**src/rtl/gen_burst_ctrl.sv**
```systemverilog
// Burst sequencer between the counter data generator and the FIFO write port.
// Emits num_bursts bursts of burst_len words separated by gap_cycles idle cycles.
module gen_burst_ctrl #(
    parameter int DATA_W = 32,
    parameter int LEN_W  = 16,
    parameter int NB_W   = 8,
    parameter int GAP_W  = 8
) (
    input  logic              clk,
    input  logic              rst_n,
    input  logic              start,
    input  logic              abort,
    input  logic [LEN_W-1:0]  burst_len,
    input  logic [NB_W-1:0]   num_bursts,
    input  logic [GAP_W-1:0]  gap_cycles,
    input  logic [DATA_W-1:0] ge_data,
    input  logic              ge_valid,
    input  logic              fifo_full,
    output logic              fifo_wr_en,
    output logic [DATA_W-1:0] fifo_din,
    output logic              busy,
    output logic              done,
    output logic [31:0]       word_cnt,
    output logic [15:0]       drop_cnt
);

    // state | meaning
    // IDLE  | waiting for start
    // LOAD  | config latched, check for empty sequence
    // RUN   | passing generator beats to the FIFO
    // GAP   | idle cycles between bursts
    // DONE  | one-cycle completion pulse
    typedef enum logic [2:0] {
        IDLE = 3'd0,
        LOAD = 3'd1,
        RUN  = 3'd2,
        GAP  = 3'd3,
        DONE = 3'd4
    } state_t;

    state_t             state, next_state;
    logic [LEN_W-1:0]   cfg_len;
    logic [NB_W-1:0]    cfg_nb;
    logic [GAP_W-1:0]   cfg_gap;
    logic [LEN_W-1:0]   beat_cnt;
    logic [NB_W-1:0]    burst_cnt;
    logic [GAP_W-1:0]   gap_cnt;

    logic accept;
    logic beat;
    logic drop;
    logic last_beat;
    logic last_burst;

    always_comb begin
        next_state = state;
        accept     = (state == IDLE) && start && !abort;
        beat       = (state == RUN) && !abort && ge_valid && !fifo_full;
        drop       = (state == RUN) && !abort && ge_valid && fifo_full;
        last_beat  = beat && ((beat_cnt + LEN_W'(1)) == cfg_len);
        last_burst = (burst_cnt + NB_W'(1)) == cfg_nb;

        case (state)
            IDLE: if (accept) next_state = LOAD;
            LOAD: begin
                if (abort)                             next_state = IDLE;
                else if (cfg_nb == '0 || cfg_len == '0) next_state = DONE;
                else                                   next_state = RUN;
            end
            RUN: begin
                if (abort) next_state = IDLE;
                else if (last_beat) begin
                    if (last_burst)          next_state = DONE;
                    else if (cfg_gap == '0)  next_state = RUN;
                    else                     next_state = GAP;
                end
            end
            GAP: begin
                if (abort)                        next_state = IDLE;
                else if (gap_cnt == GAP_W'(1))    next_state = RUN;
            end
            DONE:    next_state = IDLE;
            default: next_state = IDLE;
        endcase
    end

    always_ff @(posedge clk or negedge rst_n) begin
        if (!rst_n) begin
            state      <= IDLE;
            busy       <= 1'b0;
            done       <= 1'b0;
            fifo_wr_en <= 1'b0;
            fifo_din   <= '0;
            cfg_len    <= '0;
            cfg_nb     <= '0;
            cfg_gap    <= '0;
            beat_cnt   <= '0;
            burst_cnt  <= '0;
            gap_cnt    <= '0;
            word_cnt   <= '0;
            drop_cnt   <= '0;
        end else begin
            state      <= next_state;
            busy       <= (next_state == LOAD) || (next_state == RUN) || (next_state == GAP);
            done       <= (next_state == DONE);
            fifo_wr_en <= beat;

            if (beat) fifo_din <= ge_data;

            if (accept) begin
                cfg_len   <= burst_len;
                cfg_nb    <= num_bursts;
                cfg_gap   <= gap_cycles;
                beat_cnt  <= '0;
                burst_cnt <= '0;
                word_cnt  <= '0;
                drop_cnt  <= '0;
            end

            if (beat) begin
                word_cnt <= word_cnt + 32'd1;
                if (last_beat) begin
                    beat_cnt  <= '0;
                    burst_cnt <= burst_cnt + NB_W'(1);
                end else begin
                    beat_cnt <= beat_cnt + LEN_W'(1);
                end
            end

            if (drop && drop_cnt != 16'hFFFF) drop_cnt <= drop_cnt + 16'd1;

            // gap timer: loaded on burst end, terminal count at 1
            if (state == RUN && next_state == GAP)  gap_cnt <= cfg_gap;
            else if (state == GAP && gap_cnt != '0) gap_cnt <= gap_cnt - GAP_W'(1);
        end
    end

endmodule

```
**config.mk**
```make
export PLATFORM = ihp-sg13g2
export DESIGN_NAME = gen_burst_ctrl
export DESIGN_NICKNAME = d
export VERILOG_FILES = /design/src/rtl/gen_burst_ctrl.sv
export SDC_FILE = /design/constraint.sdc
export NUM_CORES = 1
export LEC_CHECK = 0
export ABC_AREA = 1
export BUFFER_PORTS_ARGS = -buffer_cell sg13g2_buf_2
export CAP_MARGIN = 40
export CORE_ASPECT_RATIO = 0.5
export CORE_MARGIN = 22
export CORE_UTILIZATION = 45
export CTS_BUF_LIST = sg13g2_buf_8 sg13g2_buf_16
export DETAILED_ROUTE_END_ITERATION = 8
export PLACE_DENSITY = 0.71
export SETUP_SLACK_MARGIN = 0.15
export SYNTH_ARGS = -nofsm -noshare
export SYNTH_HDL_FRONTEND = slang
export SYNTH_SLANG_ARGS = --single-unit
```
**constraint.sdc**
```tcl
create_clock -name clk -period 2.4 [get_ports clk]
set_input_delay 0.48 -clock clk [delete_from_list [all_inputs] [get_ports clk]]
set_output_delay 0.48 -clock clk [all_outputs]
set_load 0.05 [all_outputs]
```
==> reports/results.ini <==
[die]
start_util = 0.466
io_pins = 153
placeableCoreArea_um2 = 28300
nWellTaps = 0
rows = 31
die-area_um2 = 47300
die_h_um = 165
die_w_um = 286

[critical_path]
startpoint = beat_cnt[0]
path_max_fanout = 8
end_kind = flop
critical_path_class = flop to flop
cp.required_ns = 2.62
critPathLaunchType = flop
crit_buf_inv = 3
cp_slowest_cell = xnor2_1
cpPeakStageDelay_ns = 0.21
crit_family = simple AND/OR/NAND/NOR gates
r2r-start = beat_cnt[0]
path_cells = buf_1, buf_1, xnor2_1, xnor2_1, o21ai_1, a21oi_1, nand4_1, nor3_1, nand4_1, nor4_2, and3_2, nand2_2, nor2_2, buf_8, a22oi_1, o21ai_1
critPathArrivalTime_ns = 2.47

[power]
p_total_uw = 8240
swShare = 0.222
pwr-share-seq = 0.502
clkPwrFrac = 0.347
leakagePower_uw = 0.825
power.density_nw_per_um2 = 480
vdd_drop_max_uv = 11000
switchingPower_uw = 1830
power_frac_comb = 0.150
internal-power_uw = 6400

[synth]
synthesis.nets = 856
synth_seq_cells = 149
yosys-top-cells-count = dfrbpq_1, inv_1, nand2_1
synth_most_common_cell = dfrbpq_1
synthCells = 786
yosys.area.top_type = dfrbpq_1
synth_area_um2 = 13200
synth_area_per_cell_um2 = 16.8
yosysWarnings = 1
synth_top_flop_cell = dfrbpq_1
synth.distinct_cells = 27
synth_area_leaders = dfrbpq_1, mux2_1, nand2_1, o21ai_1, inv_1
yosysSeqAreaShare = 0.553
synth_top_area_share = 0.553

[clock_tree]
cts_inserted_buffers = 49
clock_sinks = 149
clk_latency_ns = 0.37
htree_levels = 5
holdBufCountCts = 0
cts.clk_slew.worst_paths_ns = 0.03
cts_tree = built
cts_buffer_depth = 3
root_buffer = buf_8

[sta]
fin_hold_ws_ns = 0.291
drv_fanout = 1
drv_slew = 0
worstMarginPinSlew_ns = 0.357
finalCriticalPeriod_ns = 2.24
fin_crit_sh = 0.935
fmax_ghz = 0.446
finalHoldViolCount = 0
rsz0062_at_grt = true
slew_headroom = 0.858
setup_viol = 0
finClkSkew_ns = 0.00992

[global_routing]
antenna_found_initial = 0
grt_pass1_vias = 6272
grt_start_max_net_pins = 17
grt.total_usage = 0.0760
use_metal3 = 0.106
metal4_usage = 0.00180
metal2_usage = 0.209
top_usage_layer = Metal2
grt_pass1_wl_um = 42400
grt.overflow.total = 0

[drt]
drc = 0
drt_iter0_drc = 308
avgRoutedWirePerCell_um = 25.9
dr.pass1.iters = 4
vias_per_cell = 5.80
postRouteWirelength_um = 28400
detail-route-antenna-nets = 0
vias = 6348

[layout]
multi_input_area_um2 = 5280
seqCellArea_um2 = 7320
n_fill_cell = 1434
drive_gt1_frac = 0.281
fin_util = 0.605
syn_to_final_growth_pct = 30.0
diodes = 0
nets = 1156

[job]
cap_violations = 0

[worst_hold_path]
min_from = burst_cnt[2]
hp-class = flop to flop

[placement]
place_hpwl_um = 21000
gp_congestion = 0.499
place.port_buffers = 152

[run_status]
violations = max-fanout violations
outcome = finished with violations

-- cells by family after synthesis --
family,count (synthesis),synth area share
and+or+nand+nor,290,0.183
AOI/OAI and AO/OA,111,0.0774
buffers and inverters,137,0.0636
xor gates and xnor gates,47,0.0517
muxes,52,0.0715
DFF,149,0.553
-- area by class of cell --
cell class | count | area share
Timing Repair Buffer | 273 | 0.137
Multi-Input combinational cell | 500 | 0.308
Sequential cell | 149 | 0.426
Clock inverter | 11 | 0.00349
Clock buffer | 49 | 0.0877
Inverter | 113 | 0.0377
-- path summary, 6_finish.rpt --
| check | endpoint | slack (ns) | cells past startpoint |
|---|---|---|---|
| worst min register to register | burst_cnt[2] | 0.29 | 2 |
| min in group asynchronous | cfg_len[9] | 0.39 | 1 |
| worst max register to register | gap_cnt[5] | 0.16 | 16 |
| worst max-delay path | gap_cnt[5] | 0.16 | 16 |
| max in group asynchronous | fifo_din[4] | 1.32 | 4 |
| worst min-delay path | burst_cnt[2] | 0.29 | 2 |
-- stage by stage --
step | cells | setup TNS, ns | setup WS [ns] | cell area (µm²)
after floorplan | 786 | -0.0583 | -0.0270 | 13300
after global placement | 989 | 0 | 0.105 | 15000
after detailed placement | 989 | -0.0404 | -0.0136 | 15000
after CTS | 1069 | 0 | 0.138 | 16700
after global routing | 1095 | -0.298 | -0.0798 | 17200
final | 1095 | 0 | 0.157 | 17200
-- power groups by stage --
stage	registers (µW)	clock network, µW	logic, µW
floorplan	4490	0	468
detailed placement	4170	0	1200
CTS	4140	2890	1210
global route	4170	3000	1320
finish	4140	2860	1240
global placement	4150	0	1190
-- repair_timing --
item	4_1_cts	5_1_grt
endpoints found under the setup margin	33	64
hold endpoints to repair	0	0
resized for setup	9	69
pin swaps	11	42
setup buffers	20	26
-- cell usage in the layout, fill, tap and decap left out, types with 2 or more instances in the layout --
| cell type | netlist | routed |
|---|---|---|
| nand2_1 | 105 | 83 |
| nor2b_1 | 9 | 9 |
| inv_2 | 2 | 18 |
| and2_1 | 5 | 5 |
| buf_2 | 0 | 162 |
| dfrbpq_1 | 149 | 140 |
| o21ai_1 | 74 | 74 |
| nor2_1 | 67 | 41 |
| nor2_2 | 0 | 26 |
| buf_1 | 20 | 104 |
| nand2b_1 | 7 | 7 |
| nor4_1 | 12 | 11 |
| nor3_2 | 5 | 7 |
| nor3_1 | 8 | 6 |
| buf_4 | 2 | 4 |
| dfrbpq_2 | 0 | 9 |
| nand3_1 | 54 | 54 |
| a21oi_2 | 0 | 3 |
| inv_1 | 111 | 106 |
| xnor2_1 | 37 | 37 |
| buf_16 | 0 | 16 |
| a22oi_1 | 8 | 8 |
| mux2_1 | 52 | 52 |
| buf_8 | 2 | 36 |
| a21oi_1 | 29 | 26 |
| xor2_1 | 10 | 10 |
| nand2_2 | 2 | 24 |
| nand4_1 | 11 | 11 |
| nand3b_1 | 2 | 2 |
-- layer usage --
layer / wire length, µm / share of wire
Metal3: 10400 / 0.37
Metal4: 607 / 0.021
Metal5: 44 / 0.0016
Metal2: 17300 / 0.61
-- sequential cells by signal, summed over array words and instances, names as in the netlist --
name / flops
fifo_wr_en: 1
beat_cnt: 16
drop_cnt: 16
word_cnt: 32
busy: 1
done: 1
burst_cnt: 8
cfg_nb: 8
fifo_din: 32
state: 2
cfg_len: 16
cfg_gap: 8
gap_cnt: 8
-- worst reg2reg max path: cells and delay by family (launching register included) --
kind                   cells  stage delay, ns
AND/OR/NAND/NOR            7            0.95
XOR/XNOR                   2            0.36
buffers and inverters      3            0.35
AO/OA/AOI/OAI              4            0.28
flip-flops                 1            0.18
Power figures use the tool's default switching activity.
